The PDK used here is IHP SG13G2 with a modified .lib file: the timing, capacitance and power values were changed, while the .lef, .gds and wire RC files are unchanged. All results below are for the modified .lib, and differ from what the original PDK gives.

File: config.mk
export PLATFORM = ihp-sg13g2
export DESIGN_NAME = reg_reader
export DESIGN_NICKNAME = d
export VERILOG_FILES = /design/src/rtl/reg_reader.sv
export SDC_FILE = /design/constraint.sdc
export NUM_CORES = 1
export LEC_CHECK = 0
export ABC_AREA = 1
export BUFFER_PORTS_ARGS = -buffer_cell sg13g2_buf_1
export CAP_MARGIN = 20
export CORE_AREA = 24 24 87 90
export CTS_CLUSTER_DIAMETER = 80
export DETAILED_ROUTE_END_ITERATION = 6
export DIE_AREA = 0 0 111 114
export LIB_FILES = /design/modified/sg13g2_stdcell_typ_1p20V_25C.lib
export PLACE_DENSITY_LB_ADDON = 0.3
export SLEW_MARGIN = 10
export SYNTH_ARGS = -nofsm -noshare
export SYNTH_HDL_FRONTEND = slang
export SYNTH_SLANG_ARGS = --single-unit
File: constraint.sdc
create_clock -name clk -period 0.9 [get_ports clk]
set_clock_uncertainty 0.05 [all_clocks]
set_input_delay 0.135 -clock clk [delete_from_list [all_inputs] [get_ports clk]]
set_output_delay 0.135 -clock clk [all_outputs]
set_load 0.05 [all_outputs]
File: src/rtl/reg_reader.sv
// reg_reader: read-side port for a bank of one-bit registers.
//
// On acceptance of a request, the reader takes a snapshot of the bank outputs.
// It then streams the selected bits one per beat over a valid/ready handshake.
// The bank is never written.
//
// Handshake rules:
//   - A transfer happens on a rising edge where valid && ready.
//   - While valid is high and ready is low, every payload signal holds
//     stable.
//   - No valid depends combinationally on the matching ready.
//
// Ports:
//   clk        in   clock, all state changes on the rising edge
//   reset      in   synchronous active-high reset
//   reg_bits   in   live bank outputs, bit i = register i
//   req_valid  in   read request present
//   req_ready  out  reader can accept a request (high exactly in IDLE)
//   req_addr   in   first register to read
//   req_burst  in   0 = single register, 1 = req_addr..N_REGS-1
//   rd_valid   out  beat valid
//   rd_ready   in   consumer accepts the beat
//   rd_data    out  register bit (0 on an erroring request)
//   rd_addr    out  address of the bit on rd_data
//   rd_last    out  final beat of the request
//   rd_err     out  request address was >= N_REGS
//   busy       out  request in progress; this is also the FSM state
module reg_reader #(
    parameter int N_REGS = 8,
    parameter int ADDR_W = 3
) (
    input  logic              clk,
    input  logic              reset,
    input  logic [N_REGS-1:0] reg_bits,
    input  logic              req_valid,
    output logic              req_ready,
    input  logic [ADDR_W-1:0] req_addr,
    input  logic              req_burst,
    output logic              rd_valid,
    input  logic              rd_ready,
    output logic              rd_data,
    output logic [ADDR_W-1:0] rd_addr,
    output logic              rd_last,
    output logic              rd_err,
    output logic              busy
);

    typedef enum logic {
        IDLE = 1'b0,
        SEND = 1'b1
    } state_t;

    localparam logic [ADDR_W-1:0] LAST_ADDR = ADDR_W'(N_REGS - 1);
    // One extra bit so that N_REGS == 2^ADDR_W is representable.
    localparam logic [ADDR_W:0]   N_REGS_W  = (ADDR_W + 1)'(N_REGS);

    state_t              state_q, state_d;
    logic [N_REGS-1:0]   snap_q, snap_d;
    logic [ADDR_W-1:0]   cur_q, cur_d;
    logic                mode_q, mode_d;
    logic                err_q, err_d;

    logic                addr_oor;
    logic                last_beat;
    logic                sel_bit;

    assign addr_oor  = ({1'b0, req_addr} >= N_REGS_W);
    assign last_beat = err_q || !mode_q || (cur_q == LAST_ADDR);

    // Explicit compare mux: cur_q may exceed N_REGS-1 on an erroring request,
    // so the snapshot is never indexed directly with it.
    always_comb begin
        sel_bit = 1'b0;
        for (int i = 0; i < N_REGS; i++) begin
            if (cur_q == ADDR_W'(i)) begin
                sel_bit = snap_q[i];
            end
        end
    end

    // State register
    always_ff @(posedge clk) begin
        if (reset) begin
            state_q <= IDLE;
            snap_q  <= '0;
            cur_q   <= '0;
            mode_q  <= 1'b0;
            err_q   <= 1'b0;
        end else begin
            state_q <= state_d;
            snap_q  <= snap_d;
            cur_q   <= cur_d;
            mode_q  <= mode_d;
            err_q   <= err_d;
        end
    end

    // Next-state logic
    always_comb begin
        state_d = state_q;
        snap_d  = snap_q;
        cur_d   = cur_q;
        mode_d  = mode_q;
        err_d   = err_q;
        case (state_q)
            IDLE: begin
                if (req_valid) begin
                    snap_d  = reg_bits;
                    cur_d   = req_addr;
                    mode_d  = req_burst;
                    err_d   = addr_oor;
                    state_d = SEND;
                end
            end
            SEND: begin
                if (rd_ready) begin
                    if (last_beat) begin
                        state_d = IDLE;
                    end else begin
                        cur_d = cur_q + 1'b1;
                    end
                end
            end
            default: state_d = IDLE;
        endcase
    end

    // Output logic: depends on registered state only.
    always_comb begin
        req_ready = 1'b0;
        rd_valid  = 1'b0;
        rd_data   = 1'b0;
        rd_addr   = '0;
        rd_last   = 1'b0;
        rd_err    = 1'b0;
        busy      = 1'b0;
        case (state_q)
            IDLE: begin
                req_ready = 1'b1;
            end
            SEND: begin
                busy     = 1'b1;
                rd_valid = 1'b1;
                rd_addr  = cur_q;
                rd_data  = err_q ? 1'b0 : sel_bit;
                rd_last  = last_beat;
                rd_err   = err_q;
            end
            default: req_ready = 1'b1;
        endcase
    end

endmodule
File: ihp-sg13g2_excerpts/config.mk
# Excerpt of ihp-sg13g2/config.mk
# The design's config.mk overrides what is set with ?=.
export DONT_USE_CELLS += \
sg13g2_lgcp_1 \
sg13g2_sighold \
sg13g2_slgcp_1 \
sg13g2_dfrbp_2
export IO_PLACER_V ?= Metal2
export IO_PLACER_H ?= Metal3
export MIN_ROUTING_LAYER    ?= Metal2
export MAX_ROUTING_LAYER    ?= Metal5
File: ihp-sg13g2_excerpts/tech.lef
# Excerpt of ihp-sg13g2/lef/sg13g2_tech.lef
LAYER Metal2
  TYPE ROUTING ;
  DIRECTION VERTICAL ;
  PITCH 0.48 ;
  WIDTH 0.20 ;
END Metal2
LAYER Metal3
  TYPE ROUTING ;
  DIRECTION HORIZONTAL ;
  PITCH 0.42 ;
  WIDTH 0.20 ;
END Metal3
LAYER Metal4
  TYPE ROUTING ;
  DIRECTION VERTICAL ;
  PITCH 0.48 ;
  WIDTH 0.20 ;
END Metal4
LAYER Metal5
  TYPE ROUTING ;
  DIRECTION HORIZONTAL ;
  PITCH 0.42 ;
  WIDTH 0.20 ;
END Metal5
# Excerpt of ihp-sg13g2/lef/sg13g2_stdcell.lef
SITE CoreSite
  CLASS CORE ;
  SIZE 0.48 BY 3.78 ;
END CoreSite
File: ihp-sg13g2_excerpts/setRC.tcl
# Excerpt of ihp-sg13g2/setRC.tcl
# Resistance in kohm and capacitance in pF, per um of wire. Final timing uses extracted values instead.
set_layer_rc -layer Metal2 -resistance 2.53519E-03 -capacitance 1.69121E-04
set_layer_rc -layer Metal3 -resistance 1.54329E-03 -capacitance 1.82832E-04
set_layer_rc -layer Metal4 -resistance 6.31424E-04 -capacitance 1.66454E-04
set_layer_rc -layer Metal5 -resistance 6.84051E-04 -capacitance 8.57431E-05
set_wire_rc -signal -resistance 2.07259E-03 -capacitance 1.73072E-04
set_wire_rc -clock -resistance 2.48603E-03 -capacitance 1.44812E-04
File: ihp-sg13g2_excerpts/modified/cells.lib
/* modified .lib (not the original values) */
/* Excerpt of the modified library that the flow read. It holds, for a selection of cell families,
   the type with the most instances after synthesis of the first run. Some cells of the worst setup
   path after layout of the first run are included. Some of that path's arcs have their delay table,
   with only the index points near the path's slews and loads. Further tables are examples, with
   their first few index points only. Other cells, attributes and tables are omitted. */
/* /design/modified/sg13g2_stdcell_typ_1p20V_25C.lib (modified) */
library (sg13g2_stdcell_typ_1p20V_25C) {
  delay_model : table_lookup;
  capacitive_load_unit (1,pf);
  leakage_power_unit : "1pW";
  time_unit : "1ns";
  voltage_unit : "1V";
  nom_voltage : 1.2;
  power_lut_template (POWER_7x7ds1) {
    variable_1 : input_transition_time;
    variable_2 : total_output_net_capacitance;
  }
  lu_table_template (TIMING_DELAY_7x7ds1) {
    variable_1 : input_net_transition;
    variable_2 : total_output_net_capacitance;
  }
  power_lut_template (passive_POWER_7x1ds1) {
    variable_1 : input_transition_time;
  }
  cell (sg13g2_a21oi_1) {
    area : 9.072;
    cell_leakage_power : 263.297;
    pin (Y) {
      direction : "output";
      function : "!((A1*A2)+B1)";
      max_capacitance : 0.3;
      timing () {
        related_pin : "A1";
        timing_sense : negative_unate;
        timing_type : combinational;
        cell_rise (TIMING_DELAY_7x7ds1) {
          index_1 ("0.0186, 0.0966, 0.174");
          index_2 ("0.001, 0.0234");
          values ( \
            "0.0431574, 0.164407", \
            "0.066836, 0.194269", \
            "0.0797977, 0.219376" \
          );
        }
      }
    }
    pin (A1) {
      direction : "input";
      capacitance : 0.00271253;
    }
    pin (A2) {
      direction : "input";
      capacitance : 0.00274454;
    }
    pin (B1) {
      direction : "input";
      capacitance : 0.00259046;
    }
  }
  cell (sg13g2_and2_1) {
    area : 9.072;
    cell_leakage_power : 305.494;
    pin (X) {
      direction : "output";
      function : "(A*B)";
      max_capacitance : 0.3;
      timing () {
        related_pin : "A";
        timing_sense : positive_unate;
        timing_type : combinational;
        cell_rise (TIMING_DELAY_7x7ds1) {
          index_1 ("0.0186, 0.0966");
          index_2 ("0.001, 0.0234");
          values ( \
            "0.0377896, 0.0769967", \
            "0.0561377, 0.0958996" \
          );
        }
      }
    }
    pin (A) {
      direction : "input";
      capacitance : 0.00221203;
    }
    pin (B) {
      direction : "input";
      capacitance : 0.00220642;
    }
  }
  cell (sg13g2_buf_2) {
    area : 9.072;
    pin (X) {
      direction : "output";
      function : "A";
      max_capacitance : 0.6;
      timing () {
        related_pin : "A";
        timing_sense : positive_unate;
        timing_type : combinational;
        cell_rise (TIMING_DELAY_7x7ds1) {
          index_1 ("0.0186, 0.0966");
          index_2 ("0.001, 0.0468");
          values ( \
            "0.0588717, 0.132512", \
            "0.0981838, 0.172959" \
          );
        }
      }
    }
    pin (A) {
      direction : "input";
      capacitance : 0.00277642;
    }
  }
  cell (sg13g2_buf_8) {
    area : 23.5872;
    cell_leakage_power : 1482.36;
    pin (X) {
      direction : "output";
      function : "A";
      max_capacitance : 2.4;
    }
    pin (A) {
      direction : "input";
      capacitance : 0.00907973;
    }
  }
  cell (sg13g2_dfrbpq_1) {
    area : 48.9888;
    cell_leakage_power : 832.141;
    pin (Q) {
      direction : "output";
      function : "IQ";
      max_capacitance : 0.3;
    }
    pin (CLK) {
      direction : "input";
      capacitance : 0.00304665;
      internal_power () {
        rise_power (passive_POWER_7x1ds1) {
          index_1 ("0.0186, 0.0966");
          values ( \
            "0.0133666, 0.0128992" \
          );
        }
      }
    }
    pin (D) {
      direction : "input";
      capacitance : 0.00156158;
    }
    pin (RESET_B) {
      direction : "input";
      capacitance : 0.00559533;
    }
    ff (IQ,IQN) {
      clear : "RESET_B'";
      clocked_on : "CLK";
      next_state : "D";
    }
  }
  cell (sg13g2_dfrbpq_2) {
    area : 50.8032;
    pin (Q) {
      direction : "output";
      function : "IQ";
      max_capacitance : 0.6;
      timing () {
        related_pin : "CLK";
        timing_sense : non_unate;
        timing_type : rising_edge;
        cell_rise (TIMING_DELAY_7x7ds1) {
          index_1 ("0.0186, 0.0966");
          index_2 ("0.001, 0.0468, 0.078");
          values ( \
            "0.133983, 0.191396, 0.226243", \
            "0.164022, 0.221428, 0.256249" \
          );
        }
      }
    }
    pin (CLK) {
      direction : "input";
      capacitance : 0.00305697;
    }
    pin (D) {
      direction : "input";
      capacitance : 0.00156561;
    }
    pin (RESET_B) {
      direction : "input";
      capacitance : 0.00564379;
    }
    ff (IQ,IQN) {
      clear : "RESET_B'";
      clocked_on : "CLK";
      next_state : "D";
    }
  }
  cell (sg13g2_inv_1) {
    area : 5.4432;
    cell_leakage_power : 94.5048;
    pin (Y) {
      direction : "output";
      function : "!(A)";
      max_capacitance : 0.3;
      timing () {
        related_pin : "A";
        timing_sense : negative_unate;
        timing_type : combinational;
        cell_rise (TIMING_DELAY_7x7ds1) {
          index_1 ("0.0186, 0.0966, 0.174");
          index_2 ("0.001, 0.0234");
          values ( \
            "0.0162461, 0.0670686", \
            "0.0314684, 0.100629", \
            "0.0390728, 0.127214" \
          );
        }
      }
    }
    pin (A) {
      direction : "input";
      capacitance : 0.00298215;
    }
  }
  cell (sg13g2_nand2_1) {
    area : 7.2576;
    cell_leakage_power : 189.302;
    pin (Y) {
      direction : "output";
      function : "!(A*B)";
      max_capacitance : 0.3;
      timing () {
        related_pin : "A";
        timing_sense : negative_unate;
        timing_type : combinational;
        cell_fall (TIMING_DELAY_7x7ds1) {
          index_1 ("0.0186, 0.0966");
          index_2 ("0.001, 0.0234, 0.039");
          values ( \
            "0.0186926, 0.076968, 0.116487", \
            "0.0328173, 0.102671, 0.14271" \
          );
        }
      }
      internal_power () {
        related_pin : "B";
        rise_power (POWER_7x7ds1) {
          index_1 ("0.0186, 0.0966");
          index_2 ("0.001, 0.0234");
          values ( \
            "0.00249359, 0.0026822", \
            "0.00229858, 0.00250818" \
          );
        }
      }
    }
    pin (A) {
      direction : "input";
      capacitance : 0.0034054;
    }
    pin (B) {
      direction : "input";
      capacitance : 0.00351418;
    }
  }
  cell (sg13g2_nand3_1) {
    area : 9.072;
    pin (Y) {
      direction : "output";
      function : "!(A*B*C)";
      max_capacitance : 0.3;
      timing () {
        related_pin : "A";
        timing_sense : negative_unate;
        timing_type : combinational;
        cell_fall (TIMING_DELAY_7x7ds1) {
          index_1 ("0.0186, 0.0966");
          index_2 ("0.001, 0.0234");
          values ( \
            "0.0272364, 0.111751", \
            "0.0430408, 0.13459" \
          );
        }
      }
      timing () {
        related_pin : "B";
        timing_sense : negative_unate;
        timing_type : combinational;
        cell_rise (TIMING_DELAY_7x7ds1) {
          index_1 ("0.0186, 0.0966");
          index_2 ("0.001, 0.0234");
          values ( \
            "0.0183131, 0.0577191", \
            "0.0353691, 0.0845823" \
          );
        }
      }
    }
    pin (A) {
      direction : "input";
      capacitance : 0.00339813;
    }
    pin (B) {
      direction : "input";
      capacitance : 0.0035512;
    }
    pin (C) {
      direction : "input";
      capacitance : 0.00351542;
    }
  }
  cell (sg13g2_nor2_1) {
    area : 7.2576;
    cell_leakage_power : 174.969;
    pin (Y) {
      direction : "output";
      function : "!(A+B)";
      max_capacitance : 0.3;
    }
    pin (A) {
      direction : "input";
      capacitance : 0.00288865;
    }
    pin (B) {
      direction : "input";
      capacitance : 0.00277311;
    }
  }
  cell (sg13g2_nor2_2) {
    area : 10.8864;
    pin (Y) {
      direction : "output";
      function : "!(A+B)";
      max_capacitance : 0.3;
      timing () {
        related_pin : "A";
        timing_sense : negative_unate;
        timing_type : combinational;
        cell_rise (TIMING_DELAY_7x7ds1) {
          index_1 ("0.0186, 0.0966");
          index_2 ("0.001, 0.0234");
          values ( \
            "0.0279702, 0.0754041", \
            "0.044537, 0.0971976" \
          );
        }
      }
    }
    pin (A) {
      direction : "input";
      capacitance : 0.00551315;
    }
    pin (B) {
      direction : "input";
      capacitance : 0.0053241;
    }
  }
  cell (sg13g2_o21ai_1) {
    area : 9.072;
    cell_leakage_power : 134.238;
    pin (Y) {
      direction : "output";
      function : "!((A1+A2)*B1)";
      max_capacitance : 0.3;
      timing () {
        related_pin : "A1";
        timing_sense : negative_unate;
        timing_type : combinational;
        cell_rise (TIMING_DELAY_7x7ds1) {
          index_1 ("0.0186, 0.0966");
          index_2 ("0.001, 0.0234");
          values ( \
            "0.0494627, 0.165484", \
            "0.0705577, 0.189464" \
          );
        }
      }
      internal_power () {
        related_pin : "B1";
        rise_power (POWER_7x7ds1) {
          index_1 ("0.0186, 0.0966, 0.174");
          index_2 ("0.001, 0.0234");
          values ( \
            "0.00224398, 0.00292447", \
            "0.00204077, 0.00261173", \
            "0.00223724, 0.00242005" \
          );
        }
      }
    }
    pin (A1) {
      direction : "input";
      capacitance : 0.00384357;
    }
    pin (A2) {
      direction : "input";
      capacitance : 0.00380828;
    }
    pin (B1) {
      direction : "input";
      capacitance : 0.00365898;
    }
  }
  cell (sg13g2_tiehi) {
    area : 7.2576;
    cell_leakage_power : 80.1312;
    pin (L_HI) {
      direction : "output";
      function : "1";
    }
  }
}
# results with the modified .lib
After elaboration in Yosys (flattened, before gate mapping)
Cells that the tools add are included.

storage, ports and cells
  logic and storage cells = 42
  register bits = 13
  input bits = 16

cells by class
  $add $sub $neg = 1
  muxes and demuxes = 21
  bitwise operators = 1
  equal/unequal tests = 10
  reduce and logical (&&, ||, !) cells = 5

operator list
  cell                                                  count
  two-way mux 1 bit                                     15
  equality test 3 bit (second input constant)           4
  two-way mux 3 bit                                     4
  equality test 3 x 2 -> 1 bit (second input constant)  2
  inequality test 2 bit (second input constant)         3
  one-hot mux 3 bit (2 select lines)                    1
  adder 3 x 1 -> 3 bit (second input constant)          1
  equality test 3 x 1 -> 1 bit (second input constant)  1
  logical NOT 3 bit                                     1
  AND reduction 3 bit                                   1
  one-hot mux 1 bit (2 select lines)                    1
  AND reduction 2 bit                                   1
  logical NOT 1 bit                                     1
  logical OR 1 bit                                      1
  inverter 1 bit                                        1

Depth between registers and ports, before layout
Gate-level depths: netlist of the first run.

  depth after elaboration = 10
  depth in mapped cells = 8
  gate-level depth less buffers = 7

Least setup slack after synthesis of the first run
No wires, ideal clock.

  kind = reg-to-output
  start = register state_q
  end = output rd_addr[1]
  data arrival time = 0.691 ns
  stages on the path, launching flop included = 4
  required time = 0.715 ns
  path buffers = 1
  setup slack = 0.024 ns
  cell sequence = dfrbpq_1 buf_16 inv_8 nor2_1

between the ends
  cells in the longest elaborated chain, start to end = 1

ends and longest elaborated chain
  what                    line  text
  from (decl)             57    state_t state_q, state_d;
  from (signal assigned)  90    state_q <= state_d;
  two-way mux 3 bit       137   case (state_q)
  to (decl)               42    output logic [ADDR_W-1:0] rd_addr,

No other way between the ends.

Worst setup path after layout of the first run
  start = register cur_q[1]
  end = output rd_data

between the ends
  cells in the longest elaborated chain, start to end = 10
  elaborated cells between the ends (all ways) = 17

ends and longest elaborated chain
  what                            line  text
  from (decl)                     59    logic [ADDR_W-1:0] cur_q, cur_d;
  from (signal assigned)          92    cur_q <= cur_d;
  logical NOT 3 bit               75    if (cur_q == ADDR_W'(i)) begin
  two-way mux 1 bit (7 in a row)  75
  two-way mux 1 bit *             75
  two-way mux 1 bit *             137
  to (decl)                       41    output logic rd_data,

Every way passes the cells marked *; elsewhere a longest branch is shown, timed or not.

Use of the excerpt's cells after synthesis of the first run
instances and area
  library cell                  count  total area (um2)
  nand2_1                       18     130.6
  inv_1                         16     87.1
  dfrbpq_1                      13     636.9
  nor2_1                        13     94.3
  o21ai_1                       11     99.8
  a21oi_1                       10     90.7
  nand3_1                       6      54.4
  buf_8                         2      47.2
  and2_1                        1      9.1
  tiehi                         1      7.3
  types not in the excerpt (9)  13     163.3
  all cells                     104    1420.7

Slew, load and delay along the final worst setup path of the first run
With extracted wires. A load is pins plus wire; the timer also models wire resistance, so a delay can differ from the table's value at that load.

launch
  kind = reg-to-output
  launch clock arrival = 0.1738 ns

arc by arc
  library cell  pins    transitions  input wire delay (ns)  input slew (ns)  fanout  load capacitance (pF)  cell delay (ns)  arrival at the output (ns)
  dfrbpq_2      CLK->Q  rise->rise   0.0000                 0.0782           6       0.0316                 0.1951           0.3689
  buf_2         A->X    rise->rise   0.0002                 0.0599           2       0.0103                 0.0948           0.4639
  nand3_1       A->Y    rise->fall   0.0001                 0.0352           1       0.0056                 0.0484           0.5124
  nand3_1       B->Y    fall->rise   0.0001                 0.0446           1       0.0044                 0.0304           0.5428
  nand2_1       A->Y    rise->fall   0.0000                 0.0240           1       0.0067                 0.0346           0.5775
  nor2_2        A->Y    fall->rise   0.0001                 0.0304           1       0.0104                 0.0506           0.6282
  buf_8         A->X    rise->rise   0.0001                 0.0426           1       0.0546                 0.0925           0.7208

end of the path
  data arrival time = 0.7218 ns
  required time = 0.7150 ns
  setup slack = -0.0068 ns

# results with the modified .lib
==> flow_summary.json, run 1 <==
{
  "p_sw_frac": 0.200,
  "rrSetupSlack_ns": 0.21,
  "critical_path_arrival_ns": 0.72,
  "synthDistinctLibCells": 19,
  "wl_per_cell_um": 19.9,
  "antenna_found_initial": 0,
  "ys_ff_latch": 13,
  "drv_slew": 0,
  "diodes": 0,
  "drv_cap": 0,
  "violations": "setup timing",
  "hold_path_depth": 2,
  "drv_fanout": 0,
  "num_vias": 730,
  "muxShareOfSynthArea": 0,
  "startpoint_type": "flip-flop",
  "drive_gt1_frac": 0.209,
  "grt_overflow_total": 0,
  "whs_ns": 0.0220,
  "grt_start_max_net_pins": 9,
  "utilization": 0.485,
  "peakVddDrop_uv": 6910,
  "worstSkewPairLatency_ns": 0.18,
  "min_period_ns": 0.907,
  "reg2reg_depth": 5,
  "timing.final.crit_share": 1.01,
  "synth-compound-area-share": 0.134,
  "pre_cts_ws_ns": 0.107,
  "ys_warn_count": 1,
  "cts_inserted_buffers": 3,
  "cp-end-kind": "output pin",
  "clkSinkCount": 13,
  "cts_tree": "built",
  "synth.area.top_cells": "dfrbpq_1, nand2_1, o21ai_1, nor2_1, a21oi_1",
  "clkSlewWorstSetupHoldPaths_ns": 0.08,
  "dp.final_hpwl_um": 2420,
  "worst_slack_ns": -0.00681,
  "finish.net_count": 165,
  "power.internal_mw": 1.28,
  "cts-root-buf": "buf_2",
  "io_pins": 25,
  "die_x_um": 111,
  "syn_area_um2": 1420,
  "pwr-share-clk": 0.144,
  "slew_headroom": 0.903,
  "synth_top_area_frac": 0.448,
  "synth_top_cell_by_area": "dfrbpq_1",
  "grt_pass1_vias": 686,
  "syn_avg_cell_area_um2": 13.7,
  "synthXorXnorAreaFrac": 0,
  "cellPowerDensity_nw_per_um2": 868,
  "seqPwrFrac": 0.652,
  "synth_comb_area_leader": "simple AND/OR/NAND/NOR gates",
  "synthCells": 104,
  "initial_core_util": 0.374,
  "fmax_mhz": 1100,
  "fin_setup_tns_ns": -0.00681,
  "outcome": "complete, but fails checks",
  "core-area_um2": 3800,
  "critical_path_required_ns": 0.71,
  "hold_class": "input port to flip-flop",
  "p_comb_frac": 0.204,
  "areaGrowthSynthToFinish_pct": 29.8,
  "power.switching_uw": 320,
  "gp_congestion": 0.491,
  "vias_per_cell": 4.93,
  "firstDrtPassIters": 4,
  "worstSetupPathType": "flip-flop to output pin",
  "cts_buffer_depth": 2,
  "synth-seq-area-share": 0.448,
  "tap_cells": 0,
  "finalSetupViolCount": 1,
  "row_count": 16,
  "p_leak_nw": 191,
  "synth_simple_gate_area_frac": 0.258,
  "drtIter0Drc": 77,
  "h-tree-depth": 1,
  "rsz0062_at_grt": "yes",
  "numPortBuffers": 23,
  "grtUsageTotal": 0.0320,
  "grt_pass1_wl_um": 4330,
  "die-area_um2": 12700,
  "crit_fanout": 6,
  "dieHeight_um": 114,
  "wirelength_um": 2950,
  "post-route-drc-count": 0,
  "finalHoldViolCount": 0,
  "tightest_slew_ns": 0.243,
  "ant_nets": 0
}
-- layout make-up --
type,count,area (µm²)
Fill cell,246,1960
Sequential cell,13,644
Multi-Input combinational cell,67,591
Timing Repair Buffer,33,363
Inverter,17,111
Tie cell,14,102
Clock buffer,3,27.2
Clock inverter,1,5.44
-- logic make-up (layout without fill, tap and decap cells) --
kind of cell    after synthesis  count (layout)
buf+inv                      22              54
flops                        13              13
other cells                   2              14
simple gates                 46              46
compound gates               21              21
-- cell usage after synthesis (all sizes together) --
| cell | instances |
|---|---|
| dfrbpq | 13 |
| nor2b | 1 |
| tiehi | 1 |
| nor3 | 3 |
| a21oi | 10 |
| o21ai | 11 |
| inv | 17 |
| nor2 | 13 |
| nand2 | 20 |
| buf | 5 |
| nand3 | 6 |
| and2 | 1 |
| tielo | 1 |
| nor4 | 1 |
| nand2b | 1 |
-- critical path, cell delays in order, from the launching register on --
cell	delay [ns]
dfrbpq_2	0.20
buf_2	0.09
nand3_1	0.05
nand3_1	0.03
nand2_1	0.03
nor2_2	0.05
buf_8	0.09
-- state kept, by name, summed over array words and instances (netlist names) --
| signal | flops |
|---|---|
| snap_q | 8 |
| state_q | 1 |
| cur_q | 3 |
| mode_q | 1 |
-- metal layers --
layer | track usage | wire, µm | vias up
Metal1 | - | - | 410
Metal3 | 0.0463 | 1170 | 19
Metal5 | 0 | 0 | -
Metal4 | 0 | 65 | 0
Metal2 | 0.0875 | 1710 | 301
-- cell usage in the layout (no fill, tap or decap), types with 7 or more instances in the layout --
| cell | instances |
|---|---|
| tiehi | 13 |
| nand2_1 | 17 |
| buf_2 | 8 |
| a21oi_1 | 9 |
| buf_8 | 7 |
| buf_1 | 21 |
| nor2_1 | 11 |
| dfrbpq_1 | 9 |
| o21ai_1 | 11 |
| inv_1 | 14 |
-- stage by stage --
stage                     cell area [µm²]  cells  power [mW]
after floorplan                      1510    116        1.25
after global placement               1690    139        1.33
after detailed placement             1690    139        1.33
after CTS                            1770    144        1.57
after global routing                 1840    148        1.66
final                                1840    148        1.60
-- final timing paths --
kind,startpoint,to
setup / recovery,cur_q[1],rd_data
hold / removal,reset,state_q
setup reg to reg,state_q,snap_q[3]
hold reg to reg,snap_q[4],snap_q[4]
-- power by group through the flow --
stage | Sequential, mW | Clock, mW | Combinational (mW)
after floorplan | 1.05 | 0 | 0.201
after global placement | 1.05 | 0 | 0.273
after detailed placement | 1.06 | 0 | 0.278
after CTS | 1.04 | 0.240 | 0.296
after global routing | 1.04 | 0.264 | 0.354
final | 1.04 | 0.230 | 0.327
-- timing repair --
action / in CTS / in global routing
hold buffers: 0 / 0
setup endpoints to repair: 5 / 5
pin swaps: 2 / 1
gates resized for setup: 12 / 11
setup buffers: 1 / 4
hold endpoints to repair: 0 / 0
Note: power is estimated with default switching activity, not from simulation.
==> run 2, diff against run 1 <==
--- a/config.mk
+++ b/config.mk
@@ -13,7 +13,7 @@
 export DETAILED_ROUTE_END_ITERATION = 6
 export DIE_AREA = 0 0 111 114
 export LIB_FILES = /design/modified/sg13g2_stdcell_typ_1p20V_25C.lib
-export PLACE_DENSITY_LB_ADDON = 0.3
+export PLACE_DENSITY = 0.57
 export SLEW_MARGIN = 10
 export SYNTH_ARGS = -nofsm -noshare
 export SYNTH_HDL_FRONTEND = slang
# results with the modified .lib
==> run 2 against run 1 <==
Net effect:
- the flow still finishes with violations (setup timing)
- sequential power barely moved
- sequential share of layout area barely moved
- die area did not move
- routed wire length fell by 0.98%
- global-route usage rose by 0.21 points
- core utilization fell by 0.14 points
- count of clock-buffer cells in the layout did not move
- flip-flop and latch count did not move
- critical path type unchanged
- largest cell class unchanged
- largest power group unchanged
==> flow_summary.json, run 2 (synthesis results as in run 1) <==
{
  "final_common_cell": "buf_1",
  "clkSlewWorstSetupHoldPaths_ns": 0.09,
  "rsz0062_at_grt": "yes",
  "row_count": 16,
  "die-area_um2": 12700,
  "antenna_found_initial": 0,
  "cp-end-kind": "output pin",
  "min_period_ns": 0.912,
  "critical_path_required_ns": 0.71,
  "mostFrequentLayoutCells": "buf_1, nand2_1, inv_1",
  "crit_chain": "nand3_1 > nand2_1 > nand2_1 > inv_1 > buf_8",
  "worstSkewPairLatency_ns": 0.19,
  "whs_ns": 0.0509,
  "crit_family": "flip-flops",
  "grt_pass1_wl_um": 4630,
  "areaGrowthSynthToFinish_pct": 29.4,
  "crit_path_frequent_cell": "nand2_1",
  "io_pins": 25,
  "drtIter0Drc": 33,
  "wl_per_cell_um": 19.7,
  "multiInputGateArea_um2": 595,
  "cts_inserted_buffers": 3,
  "tightest_slew_ns": 0.237,
  "core-area_um2": 3800,
  "finish.net_count": 165,
  "wirelength_um": 2920,
  "cellPowerDensity_nw_per_um2": 869,
  "cts_buffer_depth": 2,
  "tap_cells": 0,
  "crit_buf_inv": 2,
  "ant_nets": 0,
  "critPathMaxStageDelay_ns": 0.22,
  "cts-root-buf": "buf_2",
  "largest-register": "snap_q",
  "fmax_mhz": 1100,
  "timing.final.crit_share": 1.01,
  "grt_pass1_vias": 758,
  "dieHeight_um": 114,
  "initial_core_util": 0.374,
  "crit_fanout": 7,
  "h-tree-depth": 1,
  "cts_tree": "built",
  "slew_headroom": 0.906,
  "num_vias": 716,
  "firstDrtPassIters": 4,
  "violations": "setup timing",
  "placedCellCount": 140,
  "drv_cap": 0,
  "p_leak_nw": 188,
  "finalHoldViolCount": 0,
  "top_regs": "snap_q (8), cur_q (3)",
  "placed_cell_area_um2": 1710,
  "drive_gt1_frac": 0.189,
  "finalSetupViolCount": 2,
  "drv_fanout": 0,
  "worst_slack_ns": -0.0116,
  "critical_path_arrival_ns": 0.73,
  "worstSetupPathType": "flip-flop to output pin",
  "seqCellArea_um2": 642,
  "peakVddDrop_uv": 3820,
  "startpoint_type": "flip-flop",
  "crit_slowest_cell": "dfrbpq_2",
  "hold_class": "input port to flip-flop",
  "clkSinkCount": 13,
  "grt_overflow_total": 0,
  "grtUsageTotal": 0.0341,
  "drv_slew": 0,
  "fill_cells": 262,
  "dp.final_hpwl_um": 2380,
  "largest_reg_flops": 8,
  "postLayoutCellArea_um2": 1840,
  "post-route-drc-count": 0,
  "gp_congestion": 0.516,
  "vias_per_cell": 4.84,
  "grt_start_max_net_pins": 9,
  "diodes": 0,
  "fin_cells": 148,
  "outcome": "complete, but fails checks",
  "die_x_um": 111,
  "numPortBuffers": 23
}
-- run 2: worst paths after layout --
path | slack, ns | cells after the start | to | start
min | 0.05 | 3 | state_q | req_valid
max | -0.01 | 5 | rd_last | cur_q[1]
min reg2reg | 0.20 | 2 | snap_q[3] | snap_q[3]
max reg2reg | 0.15 | 6 | snap_q[5] | state_q
-- run 2: tightest hold or removal path: stages --
cell,delay [ns]
buf_1,0.07
nor2_1,0.04
nor3_1,0.03
-- run 2: power by group --
group          internal [mW]  switching [mW]
clock                  0.110           0.133
sequential              1.01          0.0316
combinational          0.147           0.166
-- run 2: timing repair --
action                     CTS  global route
hold endpoints to repair     1             0
hold buffers                 1             0
setup endpoints to repair    4             5
setup buffers                1             2
pin swaps                    2             3
gates resized for setup     11             4
gates cloned                 0             0
-- run 2: cell type report --
type	instances	share of cell area
timing repair buffer	33	0.192
inverter	17	0.0622
clock buffer	3	0.0148
sequential	13	0.349
clock inverter	1	0.00296
multi-input combinational	67	0.324
tie	14	0.0553
-- run 2: metrics by stage --
step	util	total power [mW]	TNS, ns	setup slack (ns)
global placement	0.450	1.34	0	0.151
floorplan	-	1.25	0	0.0243
detailed placement	0.450	1.34	0	0.124
global route	0.483	1.66	-0.181	-0.0786
CTS	0.476	1.59	-0.0388	-0.0214
finish	0.483	1.60	-0.0157	-0.0116
-- run 2: routing by layer --
metal	global-route usage	wire [µm]	up-vias
Metal1	-	-	407
Metal2	0.0918	1540	299
Metal3	0.0503	1250	10
Metal4	0	129	0
Metal5	0	0	-
==> run 3, diff against run 2 <==
==> constraint.sdc (replaced) <==
create_clock -name clk -period 1 [get_ports clk]
set_clock_uncertainty 0.05 [all_clocks]
set_input_delay 0.1 -clock clk [delete_from_list [all_inputs] [get_ports clk]]
set_output_delay 0.1 -clock clk [all_outputs]
set_load 0.05 [all_outputs]
# results with the modified .lib
==> run 3 against run 2 <==
Net effect:
- the flow now finishes without violations
- count of clock-buffer cells in the layout stayed put
- via count increased by 1.8%
- cell count decreased by 1.4%
- non-clock buffer count fell by 2
- worst hold slack got worse by 0.042 ns
- critical path type unchanged
- clock power decreased by 8.6%
==> flow_summary.json, run 3 (synthesis results as in run 1) <==
{
  "mostFrequentLayoutCells": "buf_1, nand2_1, inv_1",
  "rsz0062_at_grt": "yes",
  "gp_congestion": 0.509,
  "h-tree-depth": 1,
  "hold_class": "input port to flip-flop",
  "drv_cap": 0,
  "crit_slowest_cell": "dfrbpq_2",
  "utilization": 0.449,
  "grt_pass1_wl_um": 4460,
  "tightest_slew_ns": 0.235,
  "io_pins": 25,
  "tap_cells": 0,
  "crit_fanout": 8,
  "top_regs": "snap_q (8), cur_q (3)",
  "outcome": "finished clean",
  "critical_path_required_ns": 0.85,
  "grt_overflow_total": 0,
  "ant_nets": 0,
  "drtIter0Drc": 48,
  "finalHoldViolCount": 0,
  "cts_buffer_depth": 2,
  "largest_reg_flops": 8,
  "p_comb_frac": 0.167,
  "crit_path_frequent_cell": "nor2_1",
  "startpoint_type": "flip-flop",
  "critPathMaxStageDelay_ns": 0.20,
  "row_count": 16,
  "cp-end-kind": "output pin",
  "pwr-share-clk": 0.160,
  "largest-register": "snap_q",
  "finalSetupViolCount": 0,
  "wirelength_um": 2890,
  "post-route-drc-count": 0,
  "dieHeight_um": 114,
  "diodes": 0,
  "slew_headroom": 0.906,
  "p_sw_frac": 0.206,
  "cellPowerDensity_nw_per_um2": 812,
  "power.switching_uw": 286,
  "drive_gt1_frac": 0.0753,
  "seqPwrFrac": 0.673,
  "vias_per_cell": 4.99,
  "die_x_um": 111,
  "timing.final.crit_share": 0.952,
  "crit_chain": "nor2_1 > a21oi_1 > nand3_1 > nand2_1 > nor2_1 > buf_8",
  "cts-root-buf": "buf_2",
  "drv_fanout": 0,
  "min_period_ns": 0.952,
  "grt_start_max_net_pins": 9,
  "cts_tree": "built",
  "numPortBuffers": 23,
  "power.internal_mw": 1.10,
  "clkSinkCount": 13,
  "initial_core_util": 0.374,
  "antenna_found_initial": 0,
  "die-area_um2": 12700,
  "wl_per_cell_um": 19.8,
  "fin_setup_tns_ns": 0,
  "fmax_mhz": 1050,
  "p_leak_nw": 195,
  "grtUsageTotal": 0.0334,
  "drv_slew": 0,
  "clkSlewWorstSetupHoldPaths_ns": 0.10,
  "worstSkewPairLatency_ns": 0.20,
  "worstSetupPathType": "flip-flop to output pin",
  "num_vias": 729,
  "cts_inserted_buffers": 3,
  "core-area_um2": 3800,
  "areaGrowthSynthToFinish_pct": 20.3,
  "dp.final_hpwl_um": 2410,
  "critical_path_arrival_ns": 0.80,
  "peakVddDrop_uv": 5630,
  "grt_pass1_vias": 710,
  "final_common_cell": "buf_1",
  "finish.net_count": 163,
  "firstDrtPassIters": 4,
  "whs_ns": 0.00869
}
## run 3: area by class of cell
cell class                      instances  area (µm²)
Multi-Input combinational cell         67         557
Clock inverter                          1        5.44
Fill cell                             257        2090
Tie cell                               14         102
Clock buffer                            3        27.2
Timing Repair Buffer                   31         272
Sequential cell                        13         640
Inverter                               17         105
## run 3: final timing paths
kind,start,end,slack (ns),depth (start not counted)
max,cur_q[0],rd_data,0.05,6
min,reg_bits[1],snap_q[1],0.009,3
max reg2reg,state_q,snap_q[5],0.24,5
min reg2reg,snap_q[4],snap_q[4],0.19,2
## run 3: what timing repair did
item                                    4_1_cts  5_1_grt
setup buffers                                 0        0
hold buffers                                  1        2
gates resized for setup                       2        4
cloned                                        0        0
endpoints found under the setup margin        2        6
endpoints found under the hold margin         1        2
## run 3: routing by layer
layer / global-route usage / wire length [µm]
Metal2: 0.0860 / 1520
Metal3: 0.0520 / 1260
Metal4: 0 / 105
Metal5: 0 / 0
## run 3: stage by stage
step / instances / power [mW] / setup slack, ns / cell area (µm²)
after global placement: 139 / 1.16 / 0.204 / 1610
after floorplan: 116 / 1.13 / 0.159 / 1510
final: 146 / 1.39 / 0.0478 / 1710
after detailed placement: 139 / 1.16 / 0.170 / 1610
after CTS: 144 / 1.37 / 0.000929 / 1660
after global routing: 146 / 1.44 / -0.0254 / 1710
## run 3: power by group through the flow
stage          clock [mW]  combinational, mW  sequential (mW)
2_1_floorplan           0              0.181            0.948
3_3_place_gp            0              0.208            0.952
3_5_place_dp            0              0.211            0.953
4_1_cts             0.223              0.218            0.932
5_1_grt             0.244              0.258            0.938
6_report            0.222              0.231            0.935
## run 3: critical path: cells and delay by family, from the launching register on
family                 cells  cell delay, ns
AND/OR/NAND/NOR            4            0.21
buffers and inverters      1            0.11
flip-flops                 1            0.20
AO/OA/AOI/OAI              1            0.08
